### config.mk
export PLATFORM = asap7
export DESIGN_NAME = uart_event_streamer
export DESIGN_NICKNAME = d
export VERILOG_FILES = /design/src/rtl/uart_event_streamer.sv
export SDC_FILE = /design/constraint.sdc
export NUM_CORES = 1
export LEC_CHECK = 0
export ABC_AREA = 1
export BUFFER_PORTS_ARGS = -buffer_cell BUFx2_ASAP7_75t_R
export CORE_UTILIZATION = 62
export CORNER = TC
export CTS_CLUSTER_DIAMETER = 15
export DETAILED_ROUTE_END_ITERATION = 16
export PLACE_DENSITY_LB_ADDON = 0.15
export SYNTH_ARGS = -nofsm -noshare
export SYNTH_HDL_FRONTEND = slang
export SYNTH_SLANG_ARGS = --single-unit
### constraint.sdc
# times in ps, capacitances in fF
create_clock -name clk -period 493 [get_ports clk]
set_input_delay 0 -clock clk [delete_from_list [all_inputs] [get_ports clk]]
set_output_delay 0 -clock clk [all_outputs]
set_load 2 [all_outputs]
### src/rtl/uart_event_streamer.sv
// uart_event_streamer: tagged FIFO of I2C sniffer events.
// Serialises each event to uart_tx as raw bytes or an ASCII hex record.
module uart_event_streamer #(
  parameter int DATA_W     = 8,
  parameter int FIFO_DEPTH = 16,
  parameter int ASCII_MODE = 0,
  parameter int CNT_W      = 8
) (
  input  logic                          clk,
  input  logic                          rst_n,
  input  logic                          address_ready,
  input  logic [DATA_W-1:0]             address,
  input  logic                          reg_address_ready,
  input  logic [DATA_W-1:0]             reg_address,
  input  logic                          reg_data_ready,
  input  logic [DATA_W-1:0]             reg_data,
  output logic                          uart_tx_en,
  output logic [7:0]                    uart_tx_data,
  input  logic                          uart_tx_done,
  input  logic                          tx_busy,
  output logic                          sniff_success,
  output logic [$clog2(FIFO_DEPTH):0]   fifo_level,
  output logic                          overflow,
  output logic [CNT_W-1:0]              drop_count
);

  localparam int AW    = $clog2(FIFO_DEPTH);
  localparam int LW    = AW + 1;
  localparam int EW    = DATA_W + 2;
  localparam int NHEX  = (DATA_W + 3) / 4;
  localparam int NBYTE = (DATA_W + 7) / 8;
  localparam int NCHAR = (ASCII_MODE != 0) ? NHEX + 2 : NBYTE;
  localparam int IW    = $clog2(NCHAR) + 1;

  localparam logic [IW-1:0]    LAST = IW'(NCHAR - 1);
  localparam logic [LW-1:0]    FULL = LW'(FIFO_DEPTH);
  localparam logic [CNT_W-1:0] CMAX = '1;

  typedef enum logic [1:0] {
    S_IDLE,
    S_LOAD,
    S_START,
    S_WAIT
  } state_t;

  state_t state, nstate;

  logic [EW-1:0] mem [FIFO_DEPTH];
  logic [AW-1:0] wr_ptr, rd_ptr;
  logic [EW-1:0] push_ent;
  logic [EW-1:0] cur;
  logic [IW-1:0] idx;

  logic          push_req, push, pop, full_drop;
  logic [1:0]    lost, drops;
  logic [CNT_W+1:0] cnt_sum;

  logic          load, adv, en_d, sniff_d;

  logic [DATA_W-1:0]  pay;
  logic [1:0]         tag;
  logic [8*NBYTE-1:0] raw_pad;
  logic [4*NHEX-1:0]  hex_pad;
  logic [7:0]         rbyte;
  logic [3:0]         nib;
  logic [7:0]         char_c;

  // Ingress arbitration: highest-priority pulse wins, the rest are lost
  always_comb begin
    push_req = 1'b0;
    push_ent = '0;
    lost     = 2'd0;
    priority case (1'b1)
      address_ready: begin
        push_req = 1'b1;
        push_ent = {2'd0, address};
        lost     = {1'b0, reg_address_ready} + {1'b0, reg_data_ready};
      end
      reg_address_ready: begin
        push_req = 1'b1;
        push_ent = {2'd1, reg_address};
        lost     = {1'b0, reg_data_ready};
      end
      reg_data_ready: begin
        push_req = 1'b1;
        push_ent = {2'd2, reg_data};
      end
      default: ;
    endcase
  end

  assign full_drop = push_req && (fifo_level == FULL) && !pop;
  assign push      = push_req && !full_drop;
  assign drops     = lost + {1'b0, full_drop};
  assign cnt_sum   = {2'b00, drop_count} + {{CNT_W{1'b0}}, drops};

  // Event storage
  always_ff @(posedge clk) begin
    if (push) mem[wr_ptr] <= push_ent;
  end

  // FIFO pointers and registered occupancy
  always_ff @(posedge clk or negedge rst_n) begin
    if (!rst_n) begin
      wr_ptr     <= '0;
      rd_ptr     <= '0;
      fifo_level <= '0;
    end else begin
      if (push) wr_ptr <= wr_ptr + 1'b1;
      if (pop)  rd_ptr <= rd_ptr + 1'b1;
      if (push && !pop)      fifo_level <= fifo_level + 1'b1;
      else if (pop && !push) fifo_level <= fifo_level - 1'b1;
    end
  end

  // Drop accounting: sticky flag plus saturating counter
  always_ff @(posedge clk or negedge rst_n) begin
    if (!rst_n) begin
      overflow   <= 1'b0;
      drop_count <= '0;
    end else if (drops != 2'd0) begin
      overflow   <= 1'b1;
      drop_count <= (cnt_sum > {2'b00, CMAX}) ? CMAX : cnt_sum[CNT_W-1:0];
    end
  end

  // FSM state register
  always_ff @(posedge clk or negedge rst_n) begin
    if (!rst_n) state <= S_IDLE;
    else        state <= nstate;
  end

  // FSM next state
  always_comb begin
    nstate = state;
    unique case (state)
      S_IDLE:  if (fifo_level != '0) nstate = S_LOAD;
      S_LOAD:  nstate = S_START;
      S_START: if (!tx_busy) nstate = S_WAIT;
      S_WAIT:  if (uart_tx_done) nstate = (idx == LAST) ? S_IDLE : S_LOAD;
      default: nstate = S_IDLE;
    endcase
  end

  // FSM outputs (registered below)
  always_comb begin
    pop     = 1'b0;
    load    = 1'b0;
    adv     = 1'b0;
    en_d    = 1'b0;
    sniff_d = 1'b0;
    unique case (state)
      S_IDLE:  pop  = (fifo_level != '0);
      S_LOAD:  load = 1'b1;
      S_START: en_d = !tx_busy;
      S_WAIT: begin
        adv     = uart_tx_done && (idx != LAST);
        sniff_d = uart_tx_done && (idx == LAST) && (tag == 2'd2);
      end
      default: ;
    endcase
  end

  // Character generator for the current record position
  always_comb begin
    raw_pad = '0;
    hex_pad = '0;
    raw_pad[DATA_W-1:0] = pay;
    hex_pad[DATA_W-1:0] = pay;
    rbyte = 8'h00;
    nib   = 4'h0;
    for (int i = 0; i < NBYTE; i++)
      if (int'(idx) == NBYTE - 1 - i) rbyte = raw_pad[8*i +: 8];
    for (int i = 0; i < NHEX; i++)
      if (int'(idx) == NHEX - i) nib = hex_pad[4*i +: 4];
    char_c = 8'h00;
    if (ASCII_MODE == 0)
      char_c = rbyte;
    else if (idx == '0)
      char_c = (tag == 2'd0) ? 8'h41 : (tag == 2'd1) ? 8'h52 : 8'h44;
    else if (idx == LAST)
      char_c = (tag == 2'd2) ? 8'h0A : 8'h20;
    else if (nib < 4'd10)
      char_c = 8'h30 + {4'h0, nib};
    else
      char_c = 8'h37 + {4'h0, nib};
  end

  assign pay = cur[DATA_W-1:0];
  assign tag = cur[EW-1:DATA_W];

  // Record datapath and registered UART strobes
  always_ff @(posedge clk or negedge rst_n) begin
    if (!rst_n) begin
      cur           <= '0;
      idx           <= '0;
      uart_tx_data  <= 8'h00;
      uart_tx_en    <= 1'b0;
      sniff_success <= 1'b0;
    end else begin
      if (pop) begin
        cur <= mem[rd_ptr];
        idx <= '0;
      end else if (adv) begin
        idx <= idx + 1'b1;
      end
      if (load) uart_tx_data <= char_c;
      uart_tx_en    <= en_d;
      sniff_success <= sniff_d;
    end
  end

endmodule
# [Word level (Yosys, flattened, before mapping)]
# Memories as Yosys holds them, arrays and structs flattened. A register that Yosys moved wholly into a read port is not among the register bits.
# Index checks and enable logic that the tools add are counted.
[totals] ram_bits=160 input_bits=31 output_inout_bits=24 elab_cells=74 mem_count=1 register_bits=35
[mem_list] memory="mem" depth=16 word_bits=10 read_ports=1 rd_clocked_by_memory_dff=1 wr=1 line_no="48" rtl="logic [EW-1:0] mem [FIFO_DEPTH];"
[op_classes] bitwise=1 magnitude_cmp=1 reduce_logical=19 mux=26 add_sub_neg=8 eq_ne=8
[ops] cell="10-bit two-way mux" count=3
[ops] cell="8-bit two-way mux" count=2
[ops] cell="1-bit two-way mux" count=14
[ops] cell="5-bit two-way mux" count=2
[ops] cell="8-bit by 2-bit adder with 9-bit output" count=1
[ops] cell="9-bit by 8-bit > comparator with 1-bit output, second input constant" count=1
[ops] cell="4-bit by 1-bit adder with 4-bit output, second input constant" count=2
[ops] cell="1-bit logical AND" count=8
[ops] cell="2-bit two-way mux" count=4
[ops] cell="2-bit case mux with 4 select lines" count=1
[ops] cell="2-bit equality test, second input constant" count=3
[ops] cell="2-bit != test, second input constant" count=3
[ops] cell="2-bit nonzero test" count=3
[ops] cell="5-bit by 1-bit adder with 5-bit output, second input constant" count=1
[ops] cell="5-bit equality test, second input constant" count=1
[ops] cell="1-bit logical NOT" count=5
[ops] cell="5-bit nonzero test" count=1
[ops] cell="5-bit by 1-bit subtractor with 5-bit output, second input constant" count=1
[ops] cell="3-bit AND reduction" count=1
[ops] cell="1-bit by 1-bit adder with 2-bit output" count=1
[ops] cell="2-bit by 1-bit adder with 2-bit output" count=1
[ops] cell="2-bit by 1-bit equality test with 1-bit output, second input constant" count=1
[ops] cell="2-bit logical NOT" count=1
[ops] cell="1-bit adder, second input constant" count=1
[ops] cell="1-bit inverter" count=1

# [Logic depth before layout (Yosys ltp)]
# Gate-level depths: netlist of the first run.
[logic_depth] word_depth=11 mapped_depth=16 mapped_depth_nobuf=15

# [Worst setup path after synthesis of the first run]
# OpenSTA, ideal clock, no wires.
[synth_path] path_type="reg-to-reg" start="register fifo_level[0]" end="register drop_count[2]" t_required_ps=485.0 stages_incl_launch_ff=16 slack_ps=71.2 synth_period_minus_slack_ps=421.8 arrival_ps=413.8 cell_sequence="DFFASRHQNx1 AND2x2 NAND2x1 NOR2x1 NAND2x1 NAND2x1 INVx1 NOR2x1 NAND2x1 FAx1 NAND2x1 NOR2x1 AND3x1 AND2x2 NAND3x1 OAI21x1"
[synth_between] elab_chain_cells=8
[synth_lines] element="start, declared" line_no="22" rtl="output logic [$clog2(FIFO_DEPTH):0] fifo_level,"
[synth_lines] element="start signal, assigned" line_no="111" rtl="if (push && !pop) fifo_level <= fifo_level + 1'b1;"
[synth_lines] element="start signal, assigned" line_no="112" rtl="else if (pop && !push) fifo_level <= fifo_level - 1'b1;"
[synth_lines] element="5-bit nonzero test" line_no="153" rtl="S_IDLE: pop = (fifo_level != '0);"
[synth_lines] element="1-bit two-way mux" line_no="152" rtl="unique case (state)"
[synth_lines] element="1-bit logical NOT" line_no="92" rtl="assign full_drop = push_req && (fifo_level == FULL) && !pop;"
[synth_lines] element="1-bit logical AND *" line_no="92"
[synth_lines] element="2-bit by 1-bit adder with 2-bit output *" line_no="94" rtl="assign drops = lost + {1'b0, full_drop};"
[synth_lines] element="8-bit by 2-bit adder with 9-bit output" line_no="95" rtl="assign cnt_sum = {2'b00, drop_count} + {{CNT_W{1'b0}}, drops};"
[synth_lines] element="9-bit by 8-bit > comparator with 1-bit output" line_no="123" rtl="drop_count <= (cnt_sum > {2'b00, CMAX}) ? CMAX : cnt_sum[CNT_W-1:0];"
[synth_lines] element="8-bit two-way mux" line_no="123"
[synth_lines] element="end signal, assigned" line_no="123"
[synth_lines] element="end, declared" line_no="24" rtl="output logic [CNT_W-1:0] drop_count"
# Mark *: on every way between the ends. The rest lies on a longest branch, timed or not.
# A chain may end at the register's enable or synchronous reset.

# [Worst setup path after layout of the first run]
[layout_path] start="register fifo_level[1]" end="register drop_count[3]"
# Same word-level chain as after synthesis.

==> impl_results.md, run 1 <==
- Routed wl M4: ~290 um
- Number of post-CTS setup repair buffers: 0
- I/O pins: 55
- Final setup violation count: 0
- CP Capture Type: register
- Detailed-route via count: ~9700
- Core Util, Final: between 60 and 70%
- Routed WL per cell: about 2.1 um
- Sink Count: 205
- Slowest CP cell: DFFASRHQNx1
- Row cnt: 56
- Vias per cell: roughly 7.3
- Worst path max stage delay: ~79 ps
- Share of layout cells above drive strength 1: between 20 and 25%
- Pwr per Cell Area: between 15000 and 20000 nW/um^2
- DIE AREA: 301 um^2
- Inst Count DP: 1258
- CTS hold repair buffers: 29
- Ys flop type: DFFHQNx1
- Cells after Synth: roughly 1100
- Headroom to the max-slew limit: between 30% and 40%
- Hold WC Path Type: in -> async
- CP Max Fanout: 5
- Filler instances: roughly 1200
- First-pass GRT wire length: 4.38 mm
- Synth top cells by count: AO21x1, DFFHQNx1, NOR2x1
- Sw Pwr: a little over 1000 uW
- Num CTS Buffers: 25
- Total buffers and inverters traversed by the critical path: 1
- Tot GR Track Use: ~11%
- Largest buffer count on any clock path: 3
- Syn Area/Cell: 0.131 um^2
- Worst-Skew Late Latency: between 90 and 100 ps
- DRC: 0
- Initial Utilization: a little over three fifths
- Final #Nets: 1237
- DR iter-0 viols: 202
- Max Clk Rate: ~2.2 GHz
- Crit path DAT: roughly 550 ps
- Net Sw Frac: 36.7%
- #FFs+latches synth: 205
- RSZ-0062 raised after global routing: false
- Failing checks: hold timing
- Cell with the most instances after synthesis: AO21x1
- Crit-path cells: AND2x2 -> NAND2x1 -> NOR2x1 -> NAND2x1 -> NAND2x1 -> INVx1 -> NOR2x1 -> NAND2x1 -> FAx1 -> NAND2x1 -> NOR2x1 -> AND3x1 -> AND2x2 -> NAND3x1 -> OAI21x1
- Largest net degree at the start of global routing: 53
- DP HPWL: 1.74 mm
- Distinct cells, synth: 32
- Cell area after synthesis: 146 um^2
- Minimum clock period: 458 ps
- Max Slew Vio Count: 0
- Top-area cell type share of the netlist area: a little under a third
- RePlAce Congestion: approximately 0.55
- Crit Path Category: reg -> reg
- Fraction of power consumed by sequential logic: ~40%
- Outcome: complete, but fails checks
- P_leak: 0.117 uW
- Clk root buf: BUFx4
- DRT Pass-1 Iters: 4
- Req. time, crit path: 582 ps
- CTS tree: done
- Fin. Hold Viols: 3
- Vias in the first global route: 8760
- ANT cells: 0
- Total Negative Setup Slacks: 0 ps
- Syn-to-layout area delta: 7.82%
- Die extent in y: 17.4 um
- Number of H-tree levels: 1
- Hold WS: -1.52 ps
- Yosys warning total: 1
- Gr ovfl total: 0
- Clock slew seen by the registers of the worst setup and hold paths: ~15 ps
- Die X: ~17 um
- CP Launch Type: register
- Max-cap violations: 0
- Clock share of power: approximately 14%
- WL M2: ~1.1 mm
- Dominant cell type by area after synthesis: DFFHQNx1
- Synth async-reset ratio: between 20 and 25%
- Slew @ Worst Pin: 204 ps
- Logic pwr share: between 40% and 50%
- # resized after CTS: 0
- Post-route ant nets: 0
- Cell Int Power: about 1800 uW
- Seq/Total Area, Yosys: a little over two fifths
- Fin Clk Skew: ~7.0 ps
- PortBufs: 54
- Period utilisation layout: between 90% and 100%
- Routed WL: between 2 and 3 mm
- Core box area: around 230 um^2
- Largest delay contributor family on the critical path: simple AND/OR/NAND/NOR gates
- Most frequent CP cell: NAND2x1
- Synth top area cells: DFFHQNx1, AO21x1, DFFASRHQNx1, NOR2x1, NAND2x1
- Non-filler cells, final: about 1300
- Worst IR Drop VDD: ~0.0063 V
- Routed length on M3: 1.35 mm
## power groups by stage
stage          sequential, uW  combinational (uW)  clock [uW]
3_3_place_gp             1120                1270           0
3_5_place_dp             1120                1280           0
6_report                 1100                1300         390
4_1_cts                  1100                1300         392
5_1_grt                  1120                1360         410
2_1_floorplan            1090                1180           0
## worst paths after layout
kind,from,to,slack (ps),cells after the start
max in group asynchronous,rst_n,wr_ptr[2],443,5
min in group clk,reg_address[0],mem[9][0],2,4
min,rst_n,uart_tx_data[2],-2,5
min reg2reg,drop_count[5],drop_count[5],56,1
max reg2reg,fifo_level[1],drop_count[3],35,15
max,fifo_level[1],drop_count[3],35,15
## tightest hold or removal path, delay by kind of cell
| family | cells | cell delay, ps |
|---|---|---|
| buffers and inverters | 5 | 139 |
## per-stage QoR
step,total power (uW),setup slack [ps],area (um^2)
after floorplan,2280,71.2,148
after global placement,2390,52.0,150
after detailed placement,2400,38.7,150
after CTS,2790,38.0,158
after global routing,2890,21.6,158
final,2790,34.8,158
## registers in the layout, indices dropped and copies added, names as in the netlist
signal,count
cur,10
drop_count,8
fifo_level,5
idx,1
mem,160
overflow,1
rd_ptr,4
sniff_success,1
state,2
uart_tx_data,8
uart_tx_en,1
wr_ptr,4
## metal layers
layer	share of wire, %	vias up	global-route usage (%)
M2	38	5300	27.4
M3	49	548	22.7
M6	0	0	0
M1	-	3794	-
M5	1.9	0	1.70
M4	11	66	2.08
M7	0	-	0
## cells by family (layout without fill, tap and decap cells)
family / Yosys count / in the layout / synth area share, %
simple gates: 346 / 346 / 21.3
xor+xnor: 11 / 11 / 1.21
fa+ha+maj: 4 / 4 / 0.508
flops: 205 / 205 / 43.5
other cells: 1 / 45 / 0.0299
compound gates: 381 / 381 / 26.0
buf+inv: 167 / 229 / 7.41
## layout by cell type, fill, tap and decap left out
cell         instances
TIEHIx1             45
MAJx2                1
AO221x2              2
INVx3                2
AND4x1               2
NOR2x1             145
BUFx8               25
DFFASRHQNx1         45
AO32x1               1
BUFx4                3
FAx1                 3
DFFHQNx1           160
NAND3x1              3
BUFx3                9
BUFx2               96
AO21x2               5
NAND2x1            107
AOI221x1             5
NAND2x2              4
AOI21x1             50
AO21x1             196
OA21x2              85
BUFx10               1
AND2x4               1
XOR2x2              11
NOR2x2               2
AO221x1              6
INVx2                3
NOR3x1               1
BUFx4f               1
BUFx6f               1
INVx1               88
OAI21x1             31
AND3x1              34
AND2x2              23
OR3x1               23
AND3x4               1
## final cells by class
class | instances | area [um^2] | area share [%]
Tap cell | 112 | 3.27 | 2.07
Inverter | 90 | 3.98 | 2.52
Clock buffer | 42 | 5.88 | 3.72
Multi-Input combinational cell | 742 | 71.7 | 45.5
Timing Repair Buffer | 94 | 7.06 | 4.47
Clock inverter | 3 | 0.190 | 0.120
Sequential cell | 205 | 63.7 | 40.4
Tie cell | 45 | 1.97 | 1.25
No activity file was read; power rests on OpenSTA's default activity.
==> inputs of run 2 (changes only) <==
- BUFFER_PORTS_ARGS: -buffer_cell BUFx2_ASAP7_75t_R -> not set
- CORE_ASPECT_RATIO: not set -> 0.5
- CORE_UTILIZATION: 62 -> 63
- DONT_BUFFER_PORTS: not set -> 1
==> run 2 against run 1 <==
Compared with the run above:
- the flow still finishes with violations (hold timing)
- flip-flop and latch count did not move
- count of clock-buffer cells in the layout fell by 26
- combinational power barely moved
- register-to-register slack improved by 8 ps
- global-route usage barely moved
- fmax rose by 1.7%
- largest cell class unchanged
==> impl_results.md, run 2 (synthesized netlist as in run 1, its figures left out) <==
- Outcome: complete, but fails checks
- Failing checks: hold timing
- CTS hold repair buffers: 29 (unchanged)
- Fraction of power consumed by sequential logic: 40.1% (+0.6 points)
- CP Max Fanout: 5 (unchanged)
- DP HPWL: 1.84 mm (+6.1%)
- RePlAce Congestion: 0.568 (+3.0%)
- Core box area: 226 um^2 (-2.4%)
- Max reg flops: 160 (unchanged)
- First-pass GRT wire length: 4.39 mm (+0.18%)
- Non-filler cells, final: 1218 (-8.6%)
- Commonest non-fill, non-tap cells in the layout: AO21x1, DFFHQNx1, NOR2x1, NAND2x1, INVx1
- Clk root buf: BUFx8
- CP Launch Type: register
- DIE AREA: 301 um^2 (-0.18%)
- Crit-path cells: AND2x2 -> NAND2x1 -> NOR2x1 -> NAND2x1 -> NAND2x1 -> INVx1 -> NOR2x1 -> NAND2x1 -> FAx1 -> NAND2x1 -> NOR2x1 -> AND3x1 -> AND2x2 -> NAND3x1 -> OAI21x1
- Sw Pwr: 1030 uW (+1.2%)
- Max-cap violations: 0 (unchanged)
- Max Slew Vio Count: 0 (unchanged)
- Inst Count DP: 1168 (-7.2%)
- Slowest CP cell: DFFASRHQNx1
- Minimum clock period: 451 ps (-7.51 ps)
- DR iter-0 viols: 231 (+14%)
- Routed WL per cell: 2.28 um (+10%)
- Req. time, crit path: 565 ps (-17 ps)
- RSZ-0062 raised after global routing: false
- DRT Pass-1 Iters: 5 (+1)
- Net Sw Frac: 37.7% (+1.1 points)
- Final #Nets: 1168 (-5.6%)
- Biggest register: mem
- ANT cells: 0 (unchanged)
- Largest net degree at the start of global routing: 73 (+38%)
- Row cnt: 39 (-30%)
- Largest delay contributor family on the critical path: simple AND/OR/NAND/NOR gates
- Die X: 23.6 um (+36%)
- Logic pwr share: 46.8% (+0.3 points)
- Worst path max stage delay: 79 ps (about the same)
- Most frequent CP cell: NAND2x1
- Syn-to-layout area delta: 3.40%
- Die extent in y: 12.8 um (-26%)
- Slew @ Worst Pin: 291 ps (+86.8 ps)
- Period utilisation layout: 91.4% (-1.5 points)
- Worst-Skew Late Latency: 81 ps (-16 ps)
- Routed WL: 2.77 mm (+0.69%)
- Sink Count: 205 (unchanged)
- CTS tree: done
- Hold WC Path Type: in -> async
- Hold WS: -1.41 ps (+0.106 ps)
- Clock slew seen by the registers of the worst setup and hold paths: 19 ps (+4 ps)
- I/O pins: 55 (unchanged)
- Largest buffer count on any clock path: 3 (unchanged)
- Final setup violation count: 0 (unchanged)
- Filler instances: 1139 (-8.0%)
- Clock share of power: 13.1% (-0.9 points)
- Total Negative Setup Slacks: 0 ps (unchanged)
- Post-route ant nets: 0 (unchanged)
- Total buffers and inverters traversed by the critical path: 1 (unchanged)
- Number of post-CTS setup repair buffers: 0 (unchanged)
- Crit path DAT: 522 ps (-25 ps)
- Number of H-tree levels: 1 (unchanged)
- Initial Utilization: 64.7% (+1.6 points)
- Routed length on M3: 1.26 mm (-6.5%)
- DRC: 0 (unchanged)
- Commonest non-fill, non-tap cell in the layout: AO21x1
- Fin Clk Skew: 8.08 ps (+1.13 ps)
- Num CTS Buffers: 12 (-52%)
- Share of layout cells above drive strength 1: 17.2% (-5.4 points)
- Routed wl M4: 328 um (+12%)
- Vias in the first global route: 8351 (-4.7%)
- Worst IR Drop VDD: 0.00735 V (+17%)
- Headroom to the max-slew limit: 8.98% (-27 points)
- # resized after CTS: 0 (unchanged)
- Pwr per Cell Area: 18100 nW/um^2 (+2.5%)
- Cell Int Power: 1710 uW (-3.3%)
- Vias per cell: 7.82 (+7.4%)
- Tot GR Track Use: 11.1% (about the same)
- PortBufs: 0 (-100%)
- Largest registers: mem (160), cur (10)
- Multi-input gate area: 71.7 um^2 (unchanged)
- Register area: 63.7 um^2 (unchanged)
- WL M2: 1.15 mm (+8.4%)
- Detailed-route via count: 9529 (-1.8%)
- Max Clk Rate: 2.22 GHz (+1.7%)
- Gr ovfl total: 0 (unchanged)
- CP Capture Type: register
- Fin. Hold Viols: 4 (+1)
- Crit Path Category: reg -> reg
- P_leak: 0.112 uW (-4.1%)
-- run 2: cell count changes in the layout (fill, tap and decap cells not counted), moves of 2 or more --
cell     change
INVx5        +2
BUFx2       -65
BUFx8       -22
BUFx16f     +10
INVx3        -2
BUFx3        -3
BUFx4        -3
-- run 2: tightest hold or removal path, stage by stage --
cell and delay, ps:
BUFx2 13, BUFx2 16, BUFx2 16, BUFx2 77
-- run 2: stage by stage --
| step | total power (uW) | hold WS (ps) | util (%) | area (um^2) | worst slack, ps |
|---|---|---|---|---|---|
| floorplan | 2280 | -21.2 | - | 148 | 71.2 |
| global placement | 2360 | -20.4 | 63.8 | 144 | 52.1 |
| detailed placement | 2380 | -20.3 | 63.8 | 144 | 45.1 |
| CTS | 2740 | 0.363 | 66.8 | 151 | 44.9 |
| global route | 2830 | 0.252 | 66.9 | 151 | 23.4 |
| finish | 2740 | -1.41 | 66.9 | 151 | 42.4 |
-- run 2: per-layer routing --
metal,track usage [%],part of all wire [%]
M3,21.2,46
M4,2.13,12
M6,0,0
M2,29.8,41
M7,0,0
M5,0.983,1.2
-- run 2: final timing paths --
path / from / to / slack [ps] / cells past startpoint
min in group clk: reg_address[0] / mem[10][0] / -1 / 3
worst max register to register: fifo_level[1] / drop_count[3] / 42 / 15
worst min-delay path: rst_n / uart_tx_data[3] / -1 / 4
max in group asynchronous: rst_n / wr_ptr[3] / 444 / 4
worst max-delay path: fifo_level[1] / drop_count[3] / 42 / 15
worst min register to register: drop_count[4] / drop_count[4] / 56 / 1
-- run 2: power by group through the flow --
stage               combinational (uW)  sequential, uW  clock (uW)
finish                            1280            1100         359
global route                      1350            1110         373
CTS                               1280            1100         359
detailed placement                1260            1120           0
global placement                  1250            1110           0
floorplan                         1180            1090           0
-- run 2: area by class of cell --
cell class | count | area share [%]
Tap cell | 78 | 1.50
Timing Repair Buffer | 38 | 1.98
Multi-Input combinational cell | 742 | 47.4
Tie cell | 45 | 1.30
Inverter | 90 | 2.63
Sequential cell | 205 | 42.1
Clock inverter | 4 | 0.337
Clock buffer | 16 | 2.73
==> inputs of run 3 (changes only) <==
- CORE_ASPECT_RATIO: 0.5 -> 1.75
==> run 3 against run 2 <==
Compared with the run above:
- the flow now finishes without violations
- flip-flop and latch count did not move
- power rose by 0.87%
- clock power rose by 3%
- sequential share of layout area fell by 1.8 points
- critical path depth did not move
- sequential power barely moved
- clock skew fell by 0.60 ps
- cell count rose by 11%
- critical path type unchanged
- largest power group unchanged
- highest routed layer unchanged
==> impl_results.md, run 3 (synthesized netlist as in run 1, its figures left out) <==
- Outcome: finished, final reports clean
- Period utilisation layout: 91.5% (+0.098 points)
- Routed WL per cell: 2.11 um (-7.2%)
- Largest net degree at the start of global routing: 52 (-29%)
- Pre-CTS setup slack: 40.6 ps (-4.55 ps)
- # resized after CTS: 0 (unchanged)
- P_leak: 0.116 uW (+3.3%)
- Pwr per Cell Area: 17500 nW/um^2 (-3.4%)
- CP Capture Type: register
- Register area: 63.7 um^2 (unchanged)
- Fin. Hold Viols: 0 (-4)
- Logic pwr share: 46.9% (about the same)
- Max Slew Vio Count: 0 (unchanged)
- Req. time, crit path: 567 ps (+3 ps)
- Number of post-CTS setup repair buffers: 0 (unchanged)
- Net Sw Frac: 36.9% (-0.79 points)
- I/O pins: 55 (unchanged)
- Slowest CP cell: DFFASRHQNx1
- Share of layout cells above drive strength 1: 22.0% (+4.8 points)
- Commonest non-fill, non-tap cell in the layout: AO21x1
- Die X: 13.5 um (-43%)
- Crit path DAT: 526 ps (+3 ps)
- Worst-Skew Late Latency: 95 ps (+14 ps)
- Clock slew seen by the registers of the worst setup and hold paths: 16 ps (-3 ps)
- Die extent in y: 22.2 um (+73%)
- Core box area: 229 um^2 (+1.1%)
- Routed WL: 2.87 mm (+3.5%)
- PortBufs: 0 (unchanged)
- RSZ-0062 raised after global routing: false
- Biggest register: mem
- Max-cap violations: 0 (unchanged)
- CTS tree: done
- Largest registers: mem (160), cur (10)
- Gr ovfl total: 0 (unchanged)
- Tot GR Track Use: 11.7% (+0.61 points)
- Commonest non-fill, non-tap cells in the layout: AO21x1, DFFHQNx1, NOR2x1, NAND2x1
- ANT cells: 0 (unchanged)
- DRT Pass-1 Iters: 4 (-1)
- Largest buffer count on any clock path: 3 (unchanged)
- Final #Nets: 1228 (+5.1%)
- Total Negative Setup Slacks: 0 ps (unchanged)
- Sw Pwr: 1020 uW (-1.2%)
- Worst path max stage delay: 76 ps (-3 ps)
- Max Clk Rate: 2.22 GHz (-0.11%)
- Largest delay contributor family on the critical path: simple AND/OR/NAND/NOR gates
- Worst IR Drop VDD: 0.00522 V (-29%)
- Number of H-tree levels: 1 (unchanged)
- Detailed-route via count: 9737 (+2.2%)
- Crit-path cells: AND2x2 -> NAND2x1 -> NOR2x1 -> NAND2x1 -> NAND2x1 -> INVx1 -> NOR2x1 -> NAND2x1 -> FAx1 -> NAND2x1 -> NOR2x1 -> AND3x1 -> AND2x2 -> NAND3x1 -> NAND2x1
- CP Launch Type: register
- Headroom to the max-slew limit: 37.2% (+28 points)
- Row cnt: 74 (+90%)
- Initial Utilization: 64.0% (-0.68 points)
- Minimum clock period: 451 ps (+0.482 ps)
- Most frequent CP cell: NAND2x1
- Fin Clk Skew: 7.48 ps (-0.600 ps)
- CP Max Fanout: 5 (unchanged)
- Filler instances: 1202 (+5.5%)
- Hold WS: 3.87 ps (+5.28 ps)
- DIE AREA: 300 um^2 (-0.43%)
- Slew @ Worst Pin: 201 ps (-90.3 ps)
- Worst setup margin: 41.9 ps (-0.482 ps)
- Multi-input gate area: 71.7 um^2 (unchanged)
- DR iter-0 viols: 181 (-22%)
- Post-route ant nets: 0 (unchanged)
- Sink Count: 205 (unchanged)
- Syn-to-layout area delta: 7.91%
- Total buffers and inverters traversed by the critical path: 1 (unchanged)
- DRC: 0 (unchanged)
- Max reg flops: 160 (unchanged)
- First-pass GRT wire length: 4.46 mm (+1.7%)
- Vias in the first global route: 8838 (+5.8%)
- Hold WC Path Type: in -> async
- Vias per cell: 7.17 (-8.4%)
- RePlAce Congestion: 0.577 (+1.5%)
- Clk root buf: BUFx4
- Cell Int Power: 1740 uW (+2.1%)
- Num CTS Buffers: 23 (+11)
- Fraction of power consumed by sequential logic: 39.8% (-0.3 points)
- DP HPWL: 1.82 mm (-1.1%)
- Crit Path Category: reg -> reg
- Clock share of power: 13.3% (+0.2 points)
- Final setup violation count: 0 (unchanged)
## run 3: cell types whose count changed in the layout (fill, tap and decap cells not counted)
cell     delta
INVx4       -1
BUFx4       +4
INVx13      -1
BUFx8      +19
BUFx2      +56
BUFx4f      +1
INVx3       +1
INVx5       -1
BUFx3       +2
BUFx16f    -10
## run 3: repair_timing
action | 4_1_cts | 5_1_grt
hold buffers | 77 | 0
endpoints found under the hold margin | 221 | 0
setup endpoints to repair | 0 | 0
## run 3: cell type report
cell class                      instances  share of cell area (%)
Clock buffer                           39                    3.43
Clock inverter                          2                   0.111
Inverter                               90                    2.52
Multi-Input combinational cell        742                    45.4
Sequential cell                       205                    40.3
Tap cell                              148                    2.73
Tie cell                               45                    1.25
Timing Repair Buffer                   87                    4.18
## run 3: path summary, 6_finish.rpt
path | cells after the start | startpoint | slack, ps | to
min | 5 | rst_n | 4 | uart_tx_data[3]
min in group clk | 5 | address_ready | 7 | overflow
max | 15 | fifo_level[1] | 42 | drop_count[0]
min reg2reg | 1 | drop_count[4] | 57 | drop_count[4]
max in group asynchronous | 5 | rst_n | 438 | drop_count[1]
max reg2reg | 15 | fifo_level[1] | 42 | drop_count[0]
## run 3: metal layers
layer,vias up,GRT usage [%],wire length (um)
M1,3774,-,-
M2,5374,25.3,994
M3,521,26.9,1550
M4,68,1.56,248
M5,0,2.31,69
M6,0,0,0
M7,-,0,0
## run 3: power groups by stage
stage	clock network [uW]	logic (uW)	registers (uW)
finish	369	1300	1100
global route	386	1360	1110
CTS	371	1290	1100
detailed placement	0	1250	1120
global placement	0	1240	1110
floorplan	0	1180	1090
## run 3: worst reg2reg max path: cells and delay by family (launching register included)
family	cells	stage delay [ps]
adders and majority gates	1	34
buffers and inverters	1	19
DFF	1	76
and+or+nand+nor	13	302
## run 3: through the flow
step	instance area (um^2)	total power, uW	std cells	utilization (%)
6_report	158	2770	1358	69.0
5_1_grt	158	2860	1358	69.0
4_1_cts	158	2760	1358	69.0
3_5_place_dp	147	2370	1240	64.1
3_3_place_gp	147	2360	1240	64.1
2_1_floorplan	148	2280	1159	-
